## src/rtl/mlp_pkg.sv

```systemverilog
// ============================================================================
// Module   : mlp_pkg
// Purpose  : Shared types and defaults for the MLP accelerator front end.
// Revision : 1.0 - initial release
// ============================================================================
`default_nettype none

package mlp_pkg;

  localparam int DEF_IN_DIM  = 64;
  localparam int DEF_DATA_W  = 8;
  localparam int FRAME_CNT_W = 16;

  typedef enum logic [1:0] {
    LOAD  = 2'd0,
    DRAIN = 2'd1,
    FIRE  = 2'd2,
    WAIT  = 2'd3
  } loader_state_t;

endpackage

`default_nettype wire

```

## src/rtl/pixel_frame_loader_if.sv

```systemverilog
// ============================================================================
// Module   : pixel_frame_loader_if
// Purpose  : Pixel stream, frame bus and core handshake bundle for the loader.
// Revision : 1.0 - initial release
// ============================================================================
`default_nettype none

interface pixel_frame_loader_if
  import mlp_pkg::*;
#(
  parameter int IN_DIM = DEF_IN_DIM,
  parameter int DATA_W = DEF_DATA_W
);

  logic                      s_valid;
  logic [DATA_W-1:0]         s_data;
  logic                      s_last;
  logic                      s_ready;
  logic [DATA_W*IN_DIM-1:0]  bus_out;
  logic                      start;
  logic                      core_done;
  logic                      busy;
  logic                      frame_err;
  logic [FRAME_CNT_W-1:0]    frame_cnt;

  modport master (
    output s_valid, s_data, s_last, core_done,
    input  s_ready, bus_out, start, busy, frame_err, frame_cnt
  );

  modport slave (
    input  s_valid, s_data, s_last, core_done,
    output s_ready, bus_out, start, busy, frame_err, frame_cnt
  );

endinterface

`default_nettype wire

```

## src/rtl/pixel_clamp.sv

```systemverilog
// ============================================================================
// Module   : pixel_clamp
// Purpose  : Combinational unsigned saturator, out = min(din, MAX_VAL).
//            Only built when LOADER_CLAMP_EN is defined.
// Revision : 1.0 - initial release
// ============================================================================
`default_nettype none

`ifdef LOADER_CLAMP_EN
module pixel_clamp #(
  parameter int DATA_W  = 8,
  parameter int MAX_VAL = 16
) (
  input  wire logic [DATA_W-1:0] din,
  output logic      [DATA_W-1:0] dout
);

  localparam logic [DATA_W-1:0] C_CEIL = DATA_W'(MAX_VAL);

  assign dout = (din > C_CEIL) ? C_CEIL : din;

endmodule
`endif

`default_nettype wire

```

## src/rtl/pixel_frame_loader.sv

```systemverilog
// ============================================================================
// Module   : pixel_frame_loader
// Purpose  : Assembles a byte-serial pixel stream into one IN_DIM-pixel frame,
//            pulses start to the core and holds the frame until core_done.
//            Optional macro LOADER_CLAMP_EN saturates each pixel at MAX_PIX.
// Revision : 1.0 - initial release
// ============================================================================
`default_nettype none

module pixel_frame_loader
  import mlp_pkg::*;
#(
  parameter int IN_DIM = DEF_IN_DIM,
  parameter int DATA_W = DEF_DATA_W
`ifdef LOADER_CLAMP_EN
  ,
  parameter int MAX_PIX = 16
`endif
) (
  input wire logic            clk,
  input wire logic            rst,
  pixel_frame_loader_if.slave pix
);

  localparam int                IDX_W    = (IN_DIM > 1) ? $clog2(IN_DIM) : 1;
  localparam logic [IDX_W-1:0]  LAST_IDX = IDX_W'(IN_DIM - 1);

  loader_state_t              r_state;
  logic [IDX_W-1:0]           r_idx;
  logic [DATA_W*IN_DIM-1:0]   r_bus;
  logic                       r_start;
  logic                       r_frame_err;
  logic                       r_busy;
  logic [FRAME_CNT_W-1:0]     r_frame_cnt;

  logic                       w_ready;
  logic                       w_beat;
  logic                       w_last_slot;
  logic [DATA_W-1:0]          w_pix;

`ifdef LOADER_CLAMP_EN
  pixel_clamp #(
    .DATA_W  (DATA_W),
    .MAX_VAL (MAX_PIX)
  ) u_pixel_clamp (
    .din  (pix.s_data),
    .dout (w_pix)
  );
`else
  assign w_pix = pix.s_data;
`endif

  assign w_ready     = (r_state == LOAD) || (r_state == DRAIN);
  assign w_beat      = pix.s_valid && w_ready;
  assign w_last_slot = (r_idx == LAST_IDX);

  always_ff @(posedge clk) begin
    if (rst) begin
      r_state     <= LOAD;
      r_idx       <= '0;
      r_bus       <= '0;
      r_start     <= 1'b0;
      r_frame_err <= 1'b0;
      r_busy      <= 1'b0;
      r_frame_cnt <= '0;
    end else begin
      r_start     <= 1'b0;
      r_frame_err <= 1'b0;
      case (r_state)
        LOAD: begin
          if (w_beat) begin
            r_bus[int'(r_idx)*DATA_W +: DATA_W] <= w_pix;
            // Slot check precedes the increment, so idx never wraps.
            if (w_last_slot) begin
              r_idx <= '0;
              if (pix.s_last) begin
                r_state <= FIRE;
                r_start <= 1'b1;
                r_busy  <= 1'b1;
              end else begin
                r_state     <= DRAIN;
                r_frame_err <= 1'b1;
              end
            end else if (pix.s_last) begin
              r_idx       <= '0;
              r_frame_err <= 1'b1;
            end else begin
              r_idx <= r_idx + IDX_W'(1);
            end
          end
        end
        DRAIN: begin
          // Overlong frame: the first IN_DIM bytes are kept, the tail is dropped.
          if (w_beat && pix.s_last) begin
            r_state <= FIRE;
            r_start <= 1'b1;
            r_busy  <= 1'b1;
          end
        end
        FIRE: begin
          r_frame_cnt <= r_frame_cnt + FRAME_CNT_W'(1);
          r_state     <= WAIT;
        end
        WAIT: begin
          if (pix.core_done) begin
            r_state <= LOAD;
            r_idx   <= '0;
            r_busy  <= 1'b0;
          end
        end
        default: r_state <= LOAD;
      endcase
    end
  end

  assign pix.s_ready   = w_ready;
  assign pix.bus_out   = r_bus;
  assign pix.start     = r_start;
  assign pix.busy      = r_busy;
  assign pix.frame_err = r_frame_err;
  assign pix.frame_cnt = r_frame_cnt;

endmodule

`default_nettype wire

```

## src/flat_wrapper.sv

```systemverilog
// flat-port wrapper written by rule: the top's interface ports become plain ports
module pixel_frame_loader_flat import mlp_pkg::*;
#(
  parameter int IN_DIM = DEF_IN_DIM,
  parameter int DATA_W = DEF_DATA_W

)
  (clk, rst, pix_s_valid, pix_s_data, pix_s_last, pix_core_done, pix_s_ready, pix_bus_out, pix_start, pix_busy, pix_frame_err, pix_frame_cnt);
  pixel_frame_loader_if #(.IN_DIM(IN_DIM), .DATA_W(DATA_W)) pix_i ();
  input wire logic clk;
  input wire logic rst;
  input wire logic [$bits(pix_i.s_valid)-1:0] pix_s_valid;
  input wire logic [$bits(pix_i.s_data)-1:0] pix_s_data;
  input wire logic [$bits(pix_i.s_last)-1:0] pix_s_last;
  input wire logic [$bits(pix_i.core_done)-1:0] pix_core_done;
  output wire logic [$bits(pix_i.s_ready)-1:0] pix_s_ready;
  output wire logic [$bits(pix_i.bus_out)-1:0] pix_bus_out;
  output wire logic [$bits(pix_i.start)-1:0] pix_start;
  output wire logic [$bits(pix_i.busy)-1:0] pix_busy;
  output wire logic [$bits(pix_i.frame_err)-1:0] pix_frame_err;
  output wire logic [$bits(pix_i.frame_cnt)-1:0] pix_frame_cnt;
  assign pix_i.s_valid = pix_s_valid;
  assign pix_i.s_data = pix_s_data;
  assign pix_i.s_last = pix_s_last;
  assign pix_i.core_done = pix_core_done;
  assign pix_s_ready = pix_i.s_ready;
  assign pix_bus_out = pix_i.bus_out;
  assign pix_start = pix_i.start;
  assign pix_busy = pix_i.busy;
  assign pix_frame_err = pix_i.frame_err;
  assign pix_frame_cnt = pix_i.frame_cnt;
  pixel_frame_loader #(.IN_DIM(IN_DIM), .DATA_W(DATA_W)) u_core (.clk(clk), .rst(rst), .pix(pix_i));
endmodule
```

## config.mk

```make
export PLATFORM = ihp-sg13g2
export DESIGN_NAME = pixel_frame_loader_flat
export DESIGN_NICKNAME = d
export VERILOG_FILES = /design/src/rtl/mlp_pkg.sv /design/src/rtl/pixel_frame_loader_if.sv /design/src/rtl/pixel_clamp.sv /design/src/rtl/pixel_frame_loader.sv /design/src/flat_wrapper.sv
export SDC_FILE = /design/constraint.sdc
export NUM_CORES = 1
export LEC_CHECK = 0
export ABC_AREA = 0
export ABC_CLOCK_PERIOD_IN_PS = 1800
export BUFFER_PORTS_ARGS = -buffer_cell sg13g2_buf_4
export CORE_ASPECT_RATIO = 0.8
export CORE_MARGIN = 20
export CORE_UTILIZATION = 50
export CTS_CLUSTER_DIAMETER = 100
export DETAILED_ROUTE_END_ITERATION = 10
export HOLD_SLACK_MARGIN = 0.12
export PLACE_DENSITY = 0.85
export SETUP_SLACK_MARGIN = 0.5
export SYNTH_ARGS = -nofsm -noshare
export SYNTH_HDL_FRONTEND = slang
export SYNTH_SLANG_ARGS = --single-unit
```

## constraint.sdc

```tcl
create_clock -name clk -period 1.8 [get_ports clk]
set_clock_uncertainty 0.2 [all_clocks]
set_input_delay 0.36 -clock clk [delete_from_list [all_inputs] [get_ports clk]]
set_output_delay 0.36 -clock clk [all_outputs]
set_load 0.02 [all_outputs]
```

==> impl_results.md, run 1 <==
* Clk Latency, worst-skew pair at 340 ps
* Start-to-end type of the worst setup path: reg2reg
* Clock slew at reported path FFs at ~30 ps
* Root Buffer Master: sg13g2_buf_16
* Die span in y at 310 um
* Max Cap Viol at 0
* Area grow syn2layout at 51.9%
* Fmax at 0.532 GHz
* Filler instances at 3074
* Crit-path max cell delay at 210 ps
* Pins over their fanout limit at 1
* Placement-stage cell area at 0.0581 mm2
* Unrepaired setup endpoints after global routing: true
* Total routed wire length on the Metal2 layer at 75600 um
* Post-Route WL at 150000 um
* TritonCTS sink count at ~540
* Net total in the final layout at 3864
* Worst vdd ir at 10100 uV
* Setup WS post-layout at -81.3 ps
* Count of antenna-violating nets left after detailed routing at 0
* Routed length on Metal3 at ~56000 um
* Crit path cell chain: buf_1, buf_8, buf_16, nand3_1, buf_4, nor4_2, nand3_1, buf_2, buf_1, mux2_1, nor2b_1
* Area of the core region at 0.0893 mm2
* Number of remaining DRC errors at 0
* Number of buffers added by the clock tree synthesis step at 85
* Final non-filler cell area at about 0.07 mm2
* Maximum fanout encountered on the critical timing path at 6
* Most used cells in the layout excluding fill and tap cells: sg13g2_buf_4, sg13g2_tiehi, sg13g2_dfrbpq_1
* Pwr Density at about 420 mW/mm2
* Post-CTS Hold Buffers at 101
* Number of register bits inferred by synthesis at around 540
* Number of search-and-repair iterations in the first detailed-routing pass at 5
* Gr ovfl total at 0
* Share of synthesized area occupied by flip-flops and latches at 57.9%
* Number of antenna violations at the first check in global routing at 0
* Highest-delay cell along the critical path: sg13g2_dfrbpq_2
* Final cycle utilization of the critical path at 105%
* Hold_ws at 112 ps
* Starting density of the core at 51.1%
* Buffers added on ports at 544
* Maximum number of pins on one net before global-route repair at 17
* All-Layer GR Usage at 14.8%
* Non-filler instance count after layout at 3864
* Count of cell types in the netlist at 34
* Routed wire per std cell at 38.7 um
* Full die area at 0.117 mm2
* # setup viols final at 9
* GP Congestion at 0.573
* Post-detail-place hpwl at 102000 um
* Data arrival time of the critical path at 1870 ps
* Std-Cell Rows at 70
* Mapped cell area at 0.0456 mm2
* Number of global-route vias before repair at 22500
* Startpoint types: register
* Global-route wire length before repair at 197000 um
* Number of antenna diodes at 0
* Total I/O pin count at 545
* Tap cell instance count at 0
* Leakage at 2.01 uW
* Post-synthesis area per instance at around 20 um2
* Data required time of the critical path at 1790 ps
* Hold Violations, Final at 0
* Commonest non-fill, non-tap cell in the layout: sg13g2_buf_4
* Worst slew margin relative to its limit at 87.3%
* Post-layout minimum cycle time at 1880 ps
* Fraction of final layout cells sized beyond drive strength 1 at between 30% and 40%
* Actual slew at the worst max-slew pin at 317 ps
* Violated checks: max-fanout violations, negative setup slack
* Number of cells produced by synthesis at 2287
* Number of warnings issued by yosys at 1
* Die X-Extent at about 380 um
* Fin util at 77.6%
* Routed wire length on Metal4 at 17900 um
* Max Transition Viols Final at 0
* Hold Crit Class: reg2reg
* DP Cell Count at 3441
* Number of buffers on the longest clock path at 3
* Initial DRC Count at 2341
* Status: finished with violations
* H-Tree Level Count at 4
* CTS tree: done
* Routed via count divided by cell count at about 6.2
* Capturing element type of the critical path: register
* Via count of the routed design at ~24000
==> cell families (layout without fill, tap and decap cells) <==
| kind of cell | count (synthesis) | in the layout | share of synthesized area (%) |
|---|---|---|---|
| AO/OA/AOI/OAI | 339 | 339 | 6.88 |
| multiplexers | 246 | 246 | 9.78 |
| other | 1 | 539 | 0.0159 |
| AND/OR/NAND/NOR | 844 | 844 | 17.6 |
| XOR/XNOR | 17 | 17 | 0.541 |
| buffers and inverters | 301 | 1340 | 7.27 |
| flip-flops | 539 | 539 | 57.9 |
==> registers in the layout, summed over array words and instances, names as in the netlist <==
name	flops
u_core.pix.frame_err	1
u_core.pix.busy	1
u_core.r_idx	6
u_core.r_state	2
u_core.pix.frame_cnt	16
u_core.pix.start	1
u_core.pix.bus_out	512
==> Yosys cell counts <==
cell             number  share of area [%]
sg13g2_a21o_1         3              0.084
sg13g2_a21oi_1      108                2.1
sg13g2_a21oi_2        3              0.095
sg13g2_a22oi_1       21               0.50
sg13g2_and2_1         9               0.18
sg13g2_and3_1         8               0.22
sg13g2_and4_1         3              0.095
sg13g2_buf_1        114                1.8
sg13g2_buf_16         2               0.20
sg13g2_buf_2         94                1.9
sg13g2_buf_4         44                1.4
sg13g2_buf_8         36                1.9
sg13g2_dfrbpq_1     539                 58
sg13g2_inv_1         11               0.13
sg13g2_mux2_1       246                9.8
sg13g2_nand2_1      172                2.7
sg13g2_nand2_2       11               0.26
sg13g2_nand2b_1      20               0.40
sg13g2_nand3_1       26               0.52
sg13g2_nand3b_1     146                4.1
sg13g2_nand4_1       49                1.2
sg13g2_nor2_1        87                1.4
sg13g2_nor2_2        14               0.33
sg13g2_nor2b_1      252                5.0
sg13g2_nor3_1        10               0.20
sg13g2_nor3_2        10               0.36
sg13g2_nor4_1        10               0.24
sg13g2_nor4_2         4               0.19
sg13g2_o21ai_1      204                4.1
sg13g2_or2_1         10               0.20
sg13g2_or3_1          3              0.084
sg13g2_tiehi          1              0.016
sg13g2_xnor2_1        6               0.19
sg13g2_xor2_1        11               0.35
==> routing by layer <==
metal   global-route usage (%)  vias to the layer above  share of wire (%)
Metal4                    2.01                       57                 12
Metal2                    38.8                    11600                 51
Metal1                       -                    10800                  -
Metal3                    20.4                     1710                 37
Metal5                 0.00868                        -               0.22
==> stage by stage <==
step                      TNS (ps)  worst slack [ps]  power [uW]
after global routing         -3110              -130       29400
after detailed placement     -2860              -159       17000
after floorplan                  0               212       16900
final                         -240             -81.3       29000
after global placement       -1000              -105       17000
after CTS                        0               123       28700
==> power by group <==
part	switching [uW]	total [uW]	internal (uW)
Clock	3950	11800	7860
Combinational	598	941	342
Sequential	7.46	16300	16200
Total	4550	29000	24500
==> layout make-up <==
type,count,area (um2),area share (%)
Sequential cell,539,26400,38.1
Multi-Input combinational cell,1446,16700,24.1
Timing Repair Buffer,1229,17800,25.6
Clock buffer,98,4420,6.38
Tie cell,539,3910,5.64
Clock inverter,2,10.9,0.0157
Inverter,11,61.7,0.0890
==> repair_timing <==
| action | 4_1_cts | 5_1_grt |
|---|---|---|
| setup buffers | 126 | 96 |
| pin swaps | 57 | 100 |
| setup endpoints to repair | 555 | 611 |
| resized for setup | 253 | 190 |
| endpoints found under the hold margin | 110 | 1 |
==> final timing paths <==
kind,from,endpoint,slack [ps],cells after the start
worst max-delay path,u_core.r_idx[4],u_core.pix.bus_out[245],-80,11
worst min-delay path,u_core.pix.bus_out[327],u_core.pix.bus_out[327],110,2
worst max register to register,u_core.r_idx[4],u_core.pix.bus_out[245],-80,11
worst min register to register,u_core.pix.bus_out[327],u_core.pix.bus_out[327],110,2
==> worst max-delay path, delay by kind of cell (launching register included) <==
kind                   cells  cell delay, ps
buffers and inverters      6             640
AND/OR/NAND/NOR            4             520
flip-flops                 1             210
multiplexers               1             150
No activity file was read; power rests on OpenSTA's default activity.
==> run 2: changes to the inputs <==
--- a/config.mk
+++ b/config.mk
@@ -8,7 +8,7 @@
 export ABC_AREA = 0
 export ABC_CLOCK_PERIOD_IN_PS = 1800
 export BUFFER_PORTS_ARGS = -buffer_cell sg13g2_buf_4
-export CORE_ASPECT_RATIO = 0.8
+export CORE_ASPECT_RATIO = 1.4
 export CORE_MARGIN = 20
 export CORE_UTILIZATION = 50
 export CTS_CLUSTER_DIAMETER = 100
==> impl_results.md, run 2 (same netlist as run 1, synthesis figures left out) <==
* Status: finished with violations
* Violated checks: max-fanout violations, negative setup slack
* Placement-stage worst setup slack at -275 ps
* TritonCTS sink count at 539
* Global-route wire length before repair at 207000 um
* Maximum number of pins on one net before global-route repair at 17
* Highest-delay cell along the critical path: sg13g2_dfrbpq_2
* R2R Path Start: u_core.r_idx[2]
* Number of buffers on the longest clock path at 3
* Comb power frac at between 3 and 4%
* Most used cells in the layout excluding fill and tap cells: sg13g2_buf_4, sg13g2_tiehi, sg13g2_dfrbpq_1
* Root Buffer Master: sg13g2_buf_16
* Source of the critical timing path: u_core.r_idx[2]
* Max FFs per register at 512
* Crit path cell chain: buf_1, buf_8, nand3b_1, buf_1, buf_4, nor3_2, buf_2, nand4_1, buf_4, buf_8, nand3b_1, o21ai_1
* Post-layout minimum cycle time at 1900 ps
* Capturing element type of the critical path: register
* Setup WS post-layout at -102 ps
* Final cycle utilization of the critical path at 106%
* Clk Latency, worst-skew pair at 330 ps
* # setup viols final at 72
* Count of antenna-violating nets left after detailed routing at 0
* All-Layer GR Usage at 15.8%
* Filler instances at approximately 3000
* Total I/O pin count at 545
* Number of global-route vias before repair at 23000
* Maximum fanout encountered on the critical timing path at 7
* Placement-stage cell area at between 0.05 and 0.06 mm2
* Fmax at roughly 0.53 GHz
* Die span in y at slightly below 400 um
* Non-filler instance count after layout at 3882
* Starting density of the core at around half
* Worst hold path startpoint: u_core.pix.bus_out[134]
* Startpoint types: register
* Power Internal at 24500 uW
* DP Cell Count at about 3500
* Via count of the routed design at ~25000
* Number of antenna diodes at 0
* Number of antenna violations at the first check in global routing at 0
* Final non-filler cell area at 0.0691 mm2
* Data arrival time of the critical path at ~1900 ps
* Crit-path max cell delay at about 180 ps
* Worst slew margin relative to its limit at 85.6%
* Worst vdd ir at ~9800 uV
* Routed wire per std cell at 41.4 um
* GP Congestion at between 0.6 and 0.7
* Routed via count divided by cell count at around 6.5
* Fraction of final layout cells sized beyond drive strength 1 at between 30% and 40%
* Hold Violations, Final at 0
* Number of buffers added by the clock tree synthesis step at 85
* Cell class contributing the biggest share of worst-path delay: buffers and inverters
* Area of the core region at about 0.090 mm2
* Max Transition Viols Final at 0
* Full die area at 0.117 mm2
* Leakage at 2.05 uW
* Gr ovfl total at 0
* Share of power burned in registers at 55.8%
* H-Tree Level Count at 4
* Pwr Density at 422 mW/mm2
* Data required time of the critical path at 1790 ps
* Std-Cell Rows at 93
* Multi-input gate area in the final layout at 0.0167 mm2
* Hold_ws at 114 ps
* Number of search-and-repair iterations in the first detailed-routing pass at 5
* Post-Route WL at 161000 um
* Start-to-end type of the worst setup path: reg2reg
* FF/Latch Area at 0.0264 mm2
* Clock slew at reported path FFs at 30 ps
* Max Cap Viol at 0
* Pins over their fanout limit at 1
* Post-detail-place hpwl at between 100000 and 150000 um
* Final Power at 29100 uW
* Hold Crit Class: reg2reg
* Die X-Extent at 295 um
* Net total in the final layout at between 3000 and 4000
* Area grow syn2layout at 51.4%
* CTS tree: done
* Commonest non-fill, non-tap cell in the layout: sg13g2_buf_4
* Number of buffers and inverters on the critical path at 7
* Number of remaining DRC errors at 0
* Unrepaired setup endpoints after global routing: true
* Buffers added on ports at 544
* Initial DRC Count at around 2800
* Share of total power in the clock network at 40.9%
* Tap cell instance count at 0
* Actual slew at the worst max-slew pin at 361 ps
* Switching power summed over all nets at 4680 uW
* Net Sw Frac at 16.1%
-- run 2: metal layers --
| metal | up-vias | global-route usage (%) | wire, um |
|---|---|---|---|
| Metal5 | - | 0 | 534 |
| Metal4 | 83 | 1.86 | 17600 |
| Metal3 | 2012 | 23.1 | 64200 |
| Metal2 | 12200 | 40.3 | 78300 |
| Metal1 | 10800 | - | - |
-- run 2: area by class of cell --
class,instances,share of cell area (%)
clock buffers,98,6.40
clock inverters,1,0.0105
inverters,11,0.0893
multi-input cells,1446,24.2
flip-flops and latches,539,38.2
tie cells,539,5.66
repair buffers,1248,25.4
-- run 2: stage by stage --
stage	TNS, ps	utilization [%]
2_1_floorplan	0	-
3_3_place_gp	-5930	65.2
3_5_place_dp	-10080	65.2
4_1_cts	0	74.2
5_1_grt	-13410	77.1
6_report	-1430	77.1
-- run 2: final timing paths --
path / endpoint / slack (ps) / depth (start not counted)
hold / removal: u_core.pix.bus_out[134] / 110 / 2
hold reg to reg: u_core.pix.bus_out[134] / 110 / 2
setup / recovery: u_core.pix.bus_out[373] / -100 / 12
setup reg to reg: u_core.pix.bus_out[373] / -100 / 12
-- run 2: timing repair --
action / CTS / global route
resized for setup: 166 / 221
endpoints found under the hold margin: 105 / 1
endpoints found under the setup margin: 581 / 701
pin swaps: 51 / 86
hold buffers: 101 / 1
setup buffers: 102 / 112
-- run 2: power by group through the flow --
| stage | logic [uW] | clock network (uW) | registers [uW] |
|---|---|---|---|
| after global routing | 1010 | 12300 | 16200 |
| final | 963 | 11900 | 16300 |
| after floorplan | 471 | 0 | 16400 |
| after global placement | 651 | 0 | 16400 |
| after detailed placement | 665 | 0 | 16400 |
| after CTS | 749 | 11600 | 16300 |
-- run 2: worst register-to-register path, stage delays in order, from the launching register on --
cell	delay, ps
sg13g2_dfrbpq_2	180
sg13g2_buf_1	90
sg13g2_buf_8	100
sg13g2_nand3b_1	160
sg13g2_buf_1	120
sg13g2_buf_4	100
sg13g2_nor3_2	110
sg13g2_buf_2	130
sg13g2_nand4_1	150
sg13g2_buf_4	140
sg13g2_buf_8	90
sg13g2_nand3b_1	90
sg13g2_o21ai_1	110
==> run 3: changes to the inputs <==
--- a/config.mk
+++ b/config.mk
@@ -14,7 +14,7 @@
 export CTS_CLUSTER_DIAMETER = 100
 export DETAILED_ROUTE_END_ITERATION = 10
 export HOLD_SLACK_MARGIN = 0.12
-export PLACE_DENSITY = 0.85
+export PLACE_DENSITY = 0.87
 export SETUP_SLACK_MARGIN = 0.5
 export SYNTH_ARGS = -nofsm -noshare
 export SYNTH_HDL_FRONTEND = slang
==> impl_results.md, run 3 (same netlist as run 1, synthesis figures left out) <==
* Setup WS post-layout at -166 ps
* Switching power summed over all nets at 4550 uW
* Reg2reg setup slack at -170 ps
* Startpoint types: register
* H-Tree Level Count at 4
* Hold_ws at 115 ps
* Starting density of the core at 50.9%
* Count of antenna-violating nets left after detailed routing at 0
* Actual slew at the worst max-slew pin at 332 ps
* Maximum fanout encountered on the critical timing path at 8
* Fraction of final layout cells sized beyond drive strength 1 at a little under a third
* Pwr Density at ~420 mW/mm2
* Cell count of the worst hold path at 2
* Routed wire per std cell at 39.9 um
* Number of buffers on the longest clock path at 3
* Area of the core region at 0.0896 mm2
* Destination of the critical timing path: u_core.pix.bus_out[423]
* Share of power burned in registers at 55.9%
* Non-filler instance count after layout at 3885
* Unrepaired setup endpoints after global routing: true
* Number of buffers and inverters on the critical path at 7
* Number of remaining DRC errors at 0
* Net Sw Frac at 15.7%
* Filler instances at 3027
* Die span in y at 397 um
* Number of buffers added by the clock tree synthesis step at 85
* Cell class contributing the biggest share of worst-path delay: buffers and inverters
* All-Layer GR Usage at 15.5%
* Power Internal at around 25000 uW
* Capturing element type of the critical path: register
* Fmax at 0.509 GHz
* Start-to-end type of the worst setup path: reg2reg
* Terminus of the critical flop-to-flop path: u_core.pix.bus_out[423]
* Commonest non-fill, non-tap cell in the layout: sg13g2_buf_4
* Worst slew margin relative to its limit at 86.8%
* Full die area at 0.117 mm2
* Global-route wire length before repair at 204000 um
* Clk Latency, worst-skew pair at around 330 ps
* Max Transition Viols Final at 0
* Worst path most repeated cell: sg13g2_buf_2
* Most used cells in the layout excluding fill and tap cells: sg13g2_buf_4, sg13g2_tiehi, sg13g2_dfrbpq_1
* Crit-path max cell delay at 210 ps
* Root Buffer Master: sg13g2_buf_16
* R2R Path Start: u_core.r_idx[3]
* Post-layout minimum cycle time at 1970 ps
* Highest-delay cell along the critical path: sg13g2_dfrbpq_2
* Number of antenna violations at the first check in global routing at 1
* Via count of the routed design at ~25000
* Stages on worst setup path at 12
* Clock slew at reported path FFs at 30 ps
* DP Cell Count at 3475
* Data arrival time of the critical path at between 1500 and 2000 ps
* Comb power frac at 3.3%
* Net total in the final layout at approximately 4000
* Routed via count divided by cell count at 6.33
* Violated checks: max-fanout violations, negative setup slack
* Leakage at approximately 2.0 uW
* Hold Violations, Final at 0
* Area grow syn2layout at 51.5%
* Maximum number of pins on one net before global-route repair at 17
* Gr ovfl total at 0
* Std-Cell Rows at 93
* Depth of the worst register-to-register path at 12
* Pins over their fanout limit at 1
* Number of global-route vias before repair at 23100
* CTS tree: done
* Initial DRC Count at 2299
* # setup viols final at 97
* Buffers added on ports at 544
* TritonCTS sink count at ~540
* Final total negative setup slack at -3380 ps
* Data required time of the critical path at 1790 ps
* Hold Crit Class: reg2reg
* Max Cap Viol at 0
* Share of total power in the clock network at between 40% and 50%
* GP Congestion at about 0.63
* Crit path cell chain: buf_2, buf_8, nand3b_1, buf_2, buf_1, buf_2, nor4_2, o21ai_1, buf_4, buf_2, a22oi_1, nor2_1
* Post-detail-place hpwl at 104000 um
* Total I/O pin count at around 550
* Die X-Extent at 295 um
* Post-Route WL at 155000 um
* Max FFs per register at around 510
* Final cycle utilization of the critical path at 109%
* Source of the critical timing path: u_core.r_idx[3]
* Status: finished with violations
* Number of search-and-repair iterations in the first detailed-routing pass at 5
* Final Power at 29100 uW
* Tap cell instance count at 0
* Fin util at 77.2%
* Worst vdd ir at 25800 uV
==> run 3: cell types whose count changed in the layout (fill, tap and decap cells not counted), moves of 4 or more <==
| cell | previous run | this run |
|---|---|---|
| sg13g2_buf_16 | 121 | 115 |
| sg13g2_and3_1 | 7 | 3 |
| sg13g2_dlygate4sd3_1 | 102 | 111 |
| sg13g2_buf_1 | 305 | 276 |
| sg13g2_nand2_1 | 50 | 63 |
| sg13g2_buf_8 | 130 | 145 |
| sg13g2_buf_2 | 80 | 91 |
| sg13g2_nand2_2 | 133 | 120 |
| sg13g2_a21oi_1 | 88 | 100 |
| sg13g2_a21oi_2 | 23 | 11 |
| sg13g2_and3_2 | 1 | 5 |
==> run 3: tightest hold or removal path: cells and delay by family, from the launching register on <==
kind / cells / cell delay [ps]
AO/OA/AOI/OAI: 1 / 40
AND/OR/NAND/NOR: 1 / 50
flip-flops: 1 / 180
==> run 3: final cells by class <==
class / instances / area (um2) / share of cell area, %
Timing Repair Buffer: 1251 / 17700 / 25.6
Antenna cell: 1 / 5.44 / 0.00787
Clock buffer: 98 / 4450 / 6.43
Inverter: 11 / 61.7 / 0.0892
Tie cell: 539 / 3910 / 5.66
Sequential cell: 539 / 26400 / 38.2
Multi-Input combinational cell: 1446 / 16600 / 24.0
==> run 3: metal layers <==
metal,wire length [um],vias to the layer above,GRT usage (%)
Metal2,76500,12000,39.0
Metal5,514,-,0.0347
Metal4,15300,79,1.75
Metal3,62600,1705,23.2
Metal1,-,10800,-
==> run 3: power by group through the flow <==
stage / combinational (uW) / sequential (uW) / clock, uW
CTS: 796 / 16300 / 11700
finish: 964 / 16300 / 11800
floorplan: 471 / 16400 / 0
global placement: 650 / 16400 / 0
global route: 1020 / 16200 / 12200
detailed placement: 662 / 16400 / 0
==> run 3: worst min path at each step <==
stage / from / to / slack [ps]
after global routing: pix_s_data[7] / u_core.pix.bus_out[143] / 120
after floorplan: u_core.pix.bus_out[238] / u_core.pix.bus_out[238] / 130
after detailed placement: u_core.pix.bus_out[171] / u_core.pix.bus_out[171] / 90
final: u_core.pix.bus_out[286] / u_core.pix.bus_out[286] / 110
after global placement: u_core.pix.bus_out[261] / u_core.pix.bus_out[261] / 80
after CTS: u_core.pix.bus_out[63] / u_core.pix.bus_out[63] / 120
==> run 3: repair_timing <==
item                       4_1_cts  5_1_grt
setup buffers                  140       60
hold buffers                   110        1
resized for setup              280      139
setup endpoints to repair      561      719
cloned                           0        0
pin swaps                       94       70
hold endpoints to repair       114        2
==> run 3: per-stage QoR <==
step                      instance area, um2  setup WS [ps]
after floorplan                        50600            212
after global placement                 58400           -150
after detailed placement               58400           -262
after CTS                              67700           43.6
after global routing                   69100           -232
final                                  69100           -166
